$ cat src/rtl/multiplier_control.sv
// Control sequencer for the signed shift-add multiplier.
// Walks CLR -> (ADD, SHIFT) x N_BITS -> HOLD and decodes the datapath strobes
// directly from state, iteration count and the fed-back multiplier LSB M.
module multiplier_control #(
    parameter int N_BITS = 8
) (
    input  logic Clk,
    input  logic Reset,
    input  logic Run,
    input  logic ClearA_LoadB,
    input  logic M,
    output logic Clr_XA,
    output logic Ld_B,
    output logic Ld_XA,
    output logic Shift_En,
    output logic Fn,
    output logic Busy,
    output logic Done
);

    localparam int CW = $clog2(N_BITS);
    localparam logic [CW-1:0] LAST = CW'(N_BITS - 1);

    typedef enum logic [2:0] {
        IDLE  = 3'd0,
        CLR   = 3'd1,
        ADD   = 3'd2,
        SHIFT = 3'd3,
        HOLD  = 3'd4
    } state_e;

    state_e          state_q, state_d;
    logic [CW-1:0]   cnt_q, cnt_d;

    // Next-state and iteration counter; Run is only looked at in IDLE and HOLD,
    // so releasing the button mid-operation never aborts it.
    always_comb begin
        state_d = state_q;
        cnt_d   = cnt_q;
        unique case (state_q)
            IDLE:  if (Run) state_d = CLR;
            CLR: begin
                cnt_d   = '0;
                state_d = ADD;
            end
            ADD:   state_d = SHIFT;
            SHIFT: begin
                if (cnt_q == LAST) begin
                    cnt_d   = '0;
                    state_d = HOLD;
                end else begin
                    cnt_d   = cnt_q + 1'b1;
                    state_d = ADD;
                end
            end
            HOLD:  if (!Run) state_d = IDLE;
            default: begin
                state_d = IDLE;
                cnt_d   = '0;
            end
        endcase
    end

    // State registers with synchronous reset; reset aborts any operation.
    always_ff @(posedge Clk) begin
        if (Reset) begin
            state_q <= IDLE;
            cnt_q   <= '0;
        end else begin
            state_q <= state_d;
            cnt_q   <= cnt_d;
        end
    end

    // Output decode; the final iteration subtracts because the multiplier MSB
    // carries negative weight in two's complement.
    always_comb begin
        Clr_XA   = 1'b0;
        Ld_B     = 1'b0;
        Ld_XA    = 1'b0;
        Shift_En = 1'b0;
        Fn       = 1'b0;
        Busy     = 1'b0;
        Done     = 1'b0;
        unique case (state_q)
            IDLE: begin
                // Run has priority: a simultaneous load request is dropped.
                if (!Run && ClearA_LoadB) begin
                    Ld_B   = 1'b1;
                    Clr_XA = 1'b1;
                end
            end
            CLR: begin
                Clr_XA = 1'b1;
                Busy   = 1'b1;
            end
            ADD: begin
                Busy  = 1'b1;
                Ld_XA = M;
                Fn    = (cnt_q == LAST);
            end
            SHIFT: begin
                Shift_En = 1'b1;
                Busy     = 1'b1;
            end
            HOLD:  Done = 1'b1;
            default: ;
        endcase
    end

endmodule

$ cat config.mk
export PLATFORM = ihp-sg13g2
export DESIGN_NAME = multiplier_control
export DESIGN_NICKNAME = d
export VERILOG_FILES = /design/src/rtl/multiplier_control.sv
export SDC_FILE = /design/constraint.sdc
export NUM_CORES = 1
export LEC_CHECK = 0
export BUFFER_PORTS_ARGS = -buffer_cell sg13g2_buf_2
export CAP_MARGIN = 20
export CORE_AREA = 25 25 88 91
export CTS_BUF_LIST = sg13g2_buf_16
export CTS_CLUSTER_SIZE = 8
export DETAILED_ROUTE_END_ITERATION = 8
export DIE_AREA = 0 0 113 116
export GPL_TIMING_DRIVEN = 1
export SETUP_SLACK_MARGIN = 0.15
export SYNTH_ARGS = -nofsm -noshare
export SYNTH_HDL_FRONTEND = slang
export SYNTH_SLANG_ARGS = --single-unit
$ cat constraint.sdc
create_clock -name Clk -period 1.1 [get_ports Clk]
set_clock_uncertainty 0.05 [all_clocks]
set_input_delay 0.11 -clock Clk [delete_from_list [all_inputs] [get_ports Clk]]
set_output_delay 0.11 -clock Clk [all_outputs]
set_load 0.1 [all_outputs]
==> flow_summary.json, run 1 <==
{
  "cts.path.max_buffers": 2,
  "p_int_uw": 748.3,
  "core_area_sq_mm": 0.004010,
  "finalPower_uw": 924.4,
  "track_usage_pct": 1.886,
  "worst-endpoint-required_ns": 0.94,
  "n_antenna_cell": 0,
  "numCtsBuffers": 3,
  "p_sw_uw": 175.9,
  "first_pass_iters": 4,
  "clkTransAtPathRegs_ns": 0.02,
  "grt-ovfl-total": 0,
  "critPathCapture": "Fn",
  "status": "complete, no violations",
  "path_max_fanout": 5,
  "fin_crit_ns": 0.9228,
  "remaining_drc_errors": 0,
  "worst-path-stages": 3,
  "ioPinCount": 12,
  "power.leakage_nw": 187.2,
  "vias_per_cell": 5.440,
  "min_period_over_period_pct": 83.89,
  "cts_num_sinks": 6,
  "setup_slack_ns": 0.1772,
  "pwr-share-seq_pct": 34.0,
  "drv_fanout": 0,
  "die-area_sq_mm": 0.01311,
  "start_util_pct": 16.97,
  "crit_type": "flop to primary output",
  "setup.worst_path.end_class": "primary output",
  "synth.area.top_cells": "dfrbpq_1, a21oi_1, nor4_1, nor2b_1, buf_8",
  "drive_above_1_share_pct": 41.33,
  "syn_avg_cell_area_sq_um": 14.48,
  "numPortBuffers": 11,
  "r2r_cells": 4,
  "seq_area_frac_synth_pct": 43.20,
  "cp.arrival_ns": 0.76,
  "fmax_ghz": 1.084,
  "die_w_um": 113,
  "hold_class": "primary input to flop",
  "wirelength_um": 1633,
  "yosysTopAreaCell": "dfrbpq_1",
  "ctsHoldBuffers": 0,
  "relSlewSlack_pct": 91.44,
  "cp_top_family": "simple AND/OR/NAND/NOR gates",
  "synth-seq-cells": 6,
  "slowest_stage": "dfrbpq_2",
  "area_growth_pct": 67.73,
  "wl_per_cell_um": 21.77,
  "grt_max_degree": 9,
  "cap_violations": 0,
  "nFillCells": 281,
  "crit_chain": "nand3_1 > nor4_2 > buf_8",
  "cts_tree": "built",
  "rsz0062_at_grt": "yes",
  "p_clk_share_pct": 52.8,
  "setup_viol": 0,
  "rr_endpoint": "cnt_q[2]$_SDFFE_PP0N_",
  "rows": 17,
  "nNetsFinal": 81,
  "tns_ns": 0,
  "synth_cells": 47,
  "rrSetupSlack_ns": 0.25,
  "cp.buffers_inverters": 1,
  "synth_common_cells": "a21oi_1, dfrbpq_1, inv_1, nor4_1",
  "powerDensity_mw_per_mm2": 810.0,
  "clk_latency_ns": 0.12,
  "taps": 0,
  "multiInputGateArea_sq_um": 362.9,
  "tightest_slew_ns": 0.2147,
  "vias": 408,
  "drtIter0Drc": 61,
  "combPwrFrac_pct": 13.2,
  "postRouteAntennaNets": 0,
  "place_congestion": 0.4689,
  "grt_pass1_vias": 398,
  "sw_frac_of_total_pct": 19.03,
  "yosysWarnings": 1,
  "yosys.area.top_type_share_pct": 43.20,
  "ir_drop_v": 0.007250,
  "seq_area_sq_um": 304.8,
  "grt_pass1_wl_um": 2563,
  "crit_path_start_kind": "flop",
  "hpwl_um": 1230,
  "ys.flop_type": "dfrbpq_1",
  "worstReg2RegStart": "state_q[0]$_SDFFE_PP0P_",
  "slew_viol_final": 0,
  "antenna_found_initial": 0,
  "htree_levels": 1,
  "startpoint": "cnt_q[1]$_SDFFE_PP0N_",
  "hold_violations": 0,
  "syn_area_sq_um": 680.4,
  "synth_cell_types": 22,
  "die_h_um": 116,
  "cpPeakStageDelay_ns": 0.20,
  "cts_root_buf": "buf_16",
  "place_ws_ns": 0.2024
}
==> what timing repair did <==
item / 4_1_cts / 5_1_grt
endpoints found under the hold margin: 0 / 0
pin swaps: 2 / 5
cloned: 0 / 0
resized for setup: 11 / 5
setup endpoints to repair: 6 / 8
setup buffers: 2 / 5
==> layer usage <==
layer / global-route usage, % / vias to the layer above / wire length [um]
Metal3: 2.828 / 16 / 560
Metal1: - / 218 / -
Metal4: 0 / 0 / 52
Metal2: 4.923 / 174 / 1020
Metal5: 0 / - / 0
==> logic make-up after synthesis <==
logic type	after synthesis	synth area share, %
AOI/OAI and AO/OA	8	10.93
buffers and inverters	6	8.000
DFF	6	43.20
other	1	1.067
and+or+nand+nor	26	36.80
==> worst reg2reg max path: cells and delay by family, from the launching register on <==
kind	cells	stage delay, ns
AND/OR/NAND/NOR	2	0.31
flip-flops	1	0.21
buffers and inverters	1	0.11
AO/OA/AOI/OAI	1	0.04
==> worst min path at each step <==
stage,to,cells past startpoint,slack (ns),from
finish,cnt_q[1]$_SDFFE_PP0N_,2,0.12,Reset
global route,cnt_q[0]$_SDFFE_PP0N_,2,0.12,Reset
CTS,cnt_q[1]$_SDFFE_PP0N_,2,0.11,Reset
detailed placement,cnt_q[1]$_SDFFE_PP0N_,2,0.24,Reset
global placement,cnt_q[1]$_SDFFE_PP0N_,2,0.23,Reset
floorplan,state_q[2]$_SDFFE_PP0P_,1,0.11,Reset
==> final cells by class <==
class                      count  share of cell area, %
clock buffer                   3                  11.92
sequential                     6                  26.71
tie                            6                  3.816
timing repair buffer          21                  23.21
inverter                       4                  2.067
multi-input combinational     34                  31.80
clock inverter                 1                 0.4769
==> cells in the final DEF, fill, tap and decap left out, drive strengths merged <==
master and count:
buf 24, dfrbpq 6, tiehi 6, a21oi 6, inv 5, nor4 4
nand2 3, nor2 3, or2 3, nor2b 3, nand2b 2, nand3 2
nand3b 1, and2 1, and3 1, or4 1, o21ai 1, nor3 1
a22oi 1, nand4 1
==> flip-flops by register name, summed over array words and instances (netlist names) <==
register	cells
cnt_q	3
state_q	3
==> power by group through the flow <==
stage	clock network, mW	logic, mW	registers (mW)
2_1_floorplan	0	0.0803	0.311
3_3_place_gp	0	0.104	0.313
3_5_place_dp	0	0.104	0.313
4_1_cts	0.495	0.118	0.312
5_1_grt	0.509	0.130	0.315
6_report	0.488	0.122	0.314
==> metrics by stage <==
step	area, sq um	cells	hold slack, ns	util (%)
4_1_cts	1092	70	0.1091	27.24
3_5_place_dp	874.5	64	0.2363	21.81
6_report	1141	75	0.1150	28.46
5_1_grt	1141	75	0.1207	28.46
3_3_place_gp	874.5	64	0.2281	21.81
2_1_floorplan	763.9	52	0.1127	-
Power figures use the tool's default switching activity.
==> run 2, diff against run 1 <==
--- a/config.mk
+++ b/config.mk
@@ -5,6 +5,7 @@
 export SDC_FILE = /design/constraint.sdc
 export NUM_CORES = 1
 export LEC_CHECK = 0
+export ABC_AREA = 1
 export BUFFER_PORTS_ARGS = -buffer_cell sg13g2_buf_2
 export CAP_MARGIN = 20
 export CORE_AREA = 25 25 88 91
==> constraint.sdc (replaced) <==
create_clock -name Clk -period 0.9 [get_ports Clk]
set_clock_uncertainty 0.05 [all_clocks]
set_input_delay 0.09 -clock Clk [delete_from_list [all_inputs] [get_ports Clk]]
set_output_delay 0.09 -clock Clk [all_outputs]
set_load 0.1 [all_outputs]
==> run 2 against run 1 <==
- the run now ends with negative setup slack unresolved
- count of clock-buffer cells in the layout did not move
- global-route usage fell by 0.10 points
- register-to-register slack got worse by 0.28 ns
==> flow_summary.json, run 2 <==
{
  "violations": "negative setup slack",
  "p_sw_uw": 273.8,
  "drv_fanout": 0,
  "crit_type": "flop to primary output",
  "hpwl_um": 1191,
  "drtIter0Drc": 30,
  "pwr-share-seq_pct": 30.7,
  "synth_comb_area_leader": "simple AND/OR/NAND/NOR gates",
  "min_path_cells": 2,
  "seq_area_frac_synth_pct": 46.42,
  "final_cell_area_sq_mm": 0.001219,
  "slew_viol_final": 0,
  "grt_pass1_wl_um": 2397,
  "sw_frac_of_total_pct": 21.62,
  "synth-seq-cells": 6,
  "remaining_drc_errors": 0,
  "numPortBuffers": 11,
  "yosysTopAreaCell": "dfrbpq_1",
  "hold_violations": 0,
  "place_congestion": 0.5102,
  "syn_avg_cell_area_sq_um": 13.77,
  "die_h_um": 116,
  "place_inst": 68,
  "min_to": "state_q[2]$_SDFFE_PP0P_",
  "wl_per_cell_um": 21.28,
  "wirelength_um": 1660,
  "stdcell_count": 78,
  "place_ws_ns": 0.02902,
  "synth.area.top_cells": "dfrbpq_1, nand3_1, nor2_1, a21oi_1, nand2_1",
  "die_w_um": 113,
  "ir_drop_v": 0.002987,
  "wl_metal3_um": 753,
  "crit_path_start_kind": "flop",
  "synth_xor_area_share_pct": 0,
  "cts_root_buf": "buf_16",
  "synth_mux_area_share_pct": 0,
  "htree_levels": 1,
  "synth_common_cells": "nor2_1, dfrbpq_1, nand2_1, nand3_1, a21oi_1",
  "fin_hold_ws_ns": 0.08400,
  "ys.flop_type": "dfrbpq_1",
  "taps": 0,
  "setup_slack_ns": -0.1060,
  "grt_pass1_vias": 390,
  "synth_cell_types": 17,
  "status": "finished with violations",
  "reg_top3": "cnt_q: 3 flops, state_q: 3 flops",
  "die-area_sq_mm": 0.01311,
  "yosys.area.top_type_share_pct": 46.42,
  "ioPinCount": 12,
  "area_growth_pct": 92.55,
  "fin_util_pct": 30.41,
  "cap_violations": 0,
  "place_area_sq_um": 927.2,
  "postRouteAntennaNets": 0,
  "finalPower_mw": 1.267,
  "relSlewSlack_pct": 91.09,
  "fmax_ghz": 0.9940,
  "cts_num_sinks": 6,
  "synth-simple-area-share_pct": 39.54,
  "cts.path.max_buffers": 2,
  "antenna_found_initial": 0,
  "numCtsBuffers": 3,
  "hold_class": "primary input to flop",
  "r2r_cells": 7,
  "final_cell_mix": "buf_8, buf_2, nand3_1, tiehi",
  "vias": 392,
  "nNetsFinal": 84,
  "core_area_sq_mm": 0.004010,
  "grt-ovfl-total": 0,
  "min_from": "Reset",
  "rows": 17,
  "min_period_over_period_pct": 111.8,
  "cp.arrival_ns": 0.87,
  "grt_max_degree": 7,
  "p_int_uw": 992.6,
  "yosysMostFrequentCell": "nor2_1",
  "vias_per_cell": 5.026,
  "combPwrFrac_pct": 22.1,
  "synth_compound_area_share_pct": 8.596,
  "metal2_length_um": 896,
  "clkTransAtPathRegs_ns": 0.02,
  "rrSetupSlack_ns": -0.03,
  "drive_above_1_share_pct": 46.15,
  "setup.worst_path.end_class": "primary output",
  "setup_viol": 7,
  "syn_area_sq_um": 633.2,
  "cts_tree": "built",
  "power.leakage_nw": 185.3,
  "wl_metal4_um": 10,
  "n_antenna_cell": 0,
  "rsz0062_at_grt": "yes",
  "yosysWarnings": 1,
  "p_clk_share_pct": 47.2,
  "powerDensity_mw_per_mm2": 1039,
  "start_util_pct": 15.79,
  "rr_endpoint": "cnt_q[1]$_SDFFE_PP0N_",
  "tns_ns": -0.2615,
  "worst-endpoint-required_ns": 0.76,
  "first_pass_iters": 3,
  "final_common_cell": "buf_8",
  "path_max_fanout": 5,
  "synth_cells": 46,
  "track_usage_pct": 1.785,
  "clk_latency_ns": 0.12,
  "tightest_slew_ns": 0.2234,
  "fin_crit_ns": 1.006,
  "worstReg2RegStart": "state_q[0]$_SDFFE_PP0P_"
}
run 2: logic make-up after synthesis:
logic type / after synthesis
AOI/OAI and AO/OA: 6
buffers and inverters: 4
DFF: 6
other: 1
and+or+nand+nor: 29
run 2: power by group through the flow:
stage          sequential, mW  combinational [mW]  clock [mW]
6_report                0.389               0.280       0.598
5_1_grt                 0.389               0.295       0.616
4_1_cts                 0.387               0.246       0.607
3_5_place_dp            0.389               0.223           0
3_3_place_gp            0.389               0.220           0
2_1_floorplan           0.394               0.130           0
run 2: worst max path at each step:
stage | from | end | depth (start not counted)
after floorplan | state_q[2]$_SDFFE_PP0P_ | Clr_XA | 3
after global placement | state_q[0]$_SDFFE_PP0P_ | Clr_XA | 4
after detailed placement | state_q[2]$_SDFFE_PP0P_ | Clr_XA | 5
after CTS | state_q[2]$_SDFFE_PP0P_ | Clr_XA | 4
after global routing | state_q[0]$_SDFFE_PP0P_ | Clr_XA | 5
final | state_q[0]$_SDFFE_PP0P_ | Clr_XA | 5
run 2: final cells by class:
| type | count | area [sq um] |
|---|---|---|
| Clock buffer | 3 | 136.1 |
| Clock inverter | 1 | 5.443 |
| Fill cell | 275 | 2791 |
| Inverter | 4 | 27.22 |
| Multi-Input combinational cell | 35 | 341.1 |
| Sequential cell | 6 | 299.4 |
| Tie cell | 6 | 43.55 |
| Timing Repair Buffer | 23 | 366.5 |
run 2: repair_timing:
| action | 4_1_cts | 5_1_grt |
|---|---|---|
| hold buffers | 0 | 0 |
| pin swaps | 4 | 4 |
| endpoints found under the setup margin | 13 | 13 |
| resized for setup | 8 | 12 |
| setup buffers | 4 | 2 |
run 2: metal layers:
layer	share of wire, %	GRT usage, %
Metal4	0.60	0
Metal2	54	3.727
Metal3	45	3.415
Metal5	0	0
run 2: worst max-delay path, cell delays in order, from the launching register on:
cell      delay, ns
dfrbpq_2       0.19
buf_1          0.09
buf_8          0.09
nand3_1        0.10
o21ai_1        0.13
buf_16         0.15
==> run 3, diff against run 2 <==
--- a/config.mk
+++ b/config.mk
@@ -8,11 +8,11 @@
 export ABC_AREA = 1
 export BUFFER_PORTS_ARGS = -buffer_cell sg13g2_buf_2
 export CAP_MARGIN = 20
-export CORE_AREA = 25 25 88 91
+export CORE_AREA = 20 20 83 86
 export CTS_BUF_LIST = sg13g2_buf_16
 export CTS_CLUSTER_SIZE = 8
 export DETAILED_ROUTE_END_ITERATION = 8
-export DIE_AREA = 0 0 113 116
+export DIE_AREA = 0 0 103 106
 export GPL_TIMING_DRIVEN = 1
 export SETUP_SLACK_MARGIN = 0.15
 export SYNTH_ARGS = -nofsm -noshare
==> run 3 against run 2 <==
- the run still ends with negative setup slack unresolved
- utilization is 1.2 points higher
- final cell count is 2.6% higher
- count of clock-buffer cells in the layout stayed put
- die area is 17% lower
==> flow_summary.json, run 3 (synthesized netlist as in run 2, its figures left out) <==
{
  "rsz0062_at_grt": "yes",
  "postRouteAntennaNets": 0,
  "cap_violations": 0,
  "place_ws_ns": -0.003232,
  "drtIter0Drc": 16,
  "setup.worst_path.end_class": "primary output",
  "die-area_sq_mm": 0.01092,
  "worst-endpoint-required_ns": 0.76,
  "vias": 371,
  "status": "finished with violations",
  "wirelength_um": 1573,
  "p_sw_uw": 267.9,
  "wl_metal4_um": 3,
  "remaining_drc_errors": 0,
  "hold_violations": 0,
  "p_clk_share_pct": 48.0,
  "vias_per_cell": 4.638,
  "n_antenna_cell": 0,
  "grt_pass1_vias": 397,
  "final_common_cell": "buf_1",
  "setup_slack_ns": -0.06568,
  "clk_latency_ns": 0.12,
  "cts_root_buf": "buf_16",
  "hpwl_um": 1143,
  "powerDensity_mw_per_mm2": 1045,
  "violations": "negative setup slack",
  "cts_num_sinks": 6,
  "area_growth_pct": 88.25,
  "htree_levels": 1,
  "antenna_found_initial": 0,
  "start_util_pct": 16.78,
  "path_max_fanout": 2,
  "final_cell_mix": "buf_1, buf_2, nand3_1, tiehi",
  "slew_viol_final": 0,
  "place_congestion": 0.4760,
  "setup_viol": 8,
  "p_int_uw": 978.1,
  "taps": 0,
  "die_h_um": 106,
  "numPortBuffers": 11,
  "power.leakage_nw": 170.6,
  "wl_per_cell_um": 19.66,
  "fin_crit_ns": 0.9657,
  "highest_layer": "Metal4",
  "track_usage_pct": 2.235,
  "drv_fanout": 0,
  "cp.arrival_ns": 0.83,
  "wl_metal3_um": 735,
  "fmax_ghz": 1.036,
  "clkTransAtPathRegs_ns": 0.02,
  "rows": 16,
  "grt-ovfl-total": 0,
  "min_period_over_period_pct": 107.3,
  "tightest_slew_ns": 0.2185,
  "grt_max_degree": 7,
  "ir_drop_v": 0.008674,
  "relSlewSlack_pct": 91.29,
  "min_path_cells": 2,
  "hold_class": "primary input to flop",
  "ctsHoldBuffers": 0,
  "drive_above_1_share_pct": 37.50,
  "die_w_um": 103,
  "first_pass_iters": 4,
  "crit_type": "flop to primary output",
  "sw_frac_of_total_pct": 21.50,
  "pwr-share-seq_pct": 31.0,
  "r2r_cells": 6,
  "numCtsBuffers": 3,
  "tns_ns": -0.2515,
  "finalPower_mw": 1.246,
  "metal2_length_um": 834,
  "cts.path.max_buffers": 2,
  "nNetsFinal": 86,
  "reg_top3": "cnt_q: 3 flops, state_q: 3 flops",
  "crit_path_start_kind": "flop",
  "grt_pass1_wl_um": 2484,
  "combPwrFrac_pct": 20.9,
  "cts_tree": "built",
  "ioPinCount": 12,
  "core_area_sq_mm": 0.003774
}
run 3: cell type report:
cell class              count  area [sq um]
clock buffers               3         136.1
multi-input cells          35         326.6
inverters                   4         27.22
flip-flops and latches      6         299.4
repair buffers             25         353.8
tie cells                   6         43.55
clock inverters             1         5.443
fillers                   260          2582
run 3: per-layer routing:
metal   vias up  track usage, %
Metal1      218               -
Metal2      151           4.966
Metal3        2           4.082
Metal4        0               0
Metal5        -               0
run 3: critical path: stages (launching register included):
cell      delay (ns)
dfrbpq_2        0.18
nor2_2          0.06
nand3b_1        0.10
o21ai_1         0.21
buf_16          0.15
run 3: worst paths after layout:
check                                        endpoint  slack [ns]               startpoint
worst max-delay path                           Clr_XA       -0.07  state_q[0]$_SDFFE_PP0P_
worst min-delay path            cnt_q[2]$_SDFFE_PP0N_        0.08                    Reset
worst max register to register  cnt_q[0]$_SDFFE_PP0N_       -0.03  state_q[0]$_SDFFE_PP0P_
worst min register to register  cnt_q[2]$_SDFFE_PP0N_        0.27    cnt_q[2]$_SDFFE_PP0N_
run 3: repair_timing:
| action | 4_1_cts | 5_1_grt |
|---|---|---|
| pin swaps | 5 | 0 |
| endpoints found under the setup margin | 13 | 13 |
| resized for setup | 7 | 2 |
| setup buffers | 6 | 3 |
| endpoints found under the hold margin | 0 | 0 |
run 3: per-stage QoR:
step | hold WS, ns | area, sq um | instances | utilization (%)
finish | 0.08223 | 1192 | 80 | 31.59
global route | 0.08420 | 1192 | 80 | 31.59
CTS | 0.07681 | 1167 | 77 | 30.91
detailed placement | 0.2003 | 943.5 | 67 | 25.00
global placement | 0.2043 | 943.5 | 67 | 25.00
floorplan | 0.09268 | 689.5 | 51 | -
run 3: power groups by stage:
stage / registers [mW] / logic [mW] / clock network, mW
6_report: 0.387 / 0.261 / 0.599
5_1_grt: 0.388 / 0.276 / 0.619
4_1_cts: 0.387 / 0.252 / 0.609
3_5_place_dp: 0.389 / 0.227 / 0
3_3_place_gp: 0.388 / 0.224 / 0
2_1_floorplan: 0.394 / 0.130 / 0
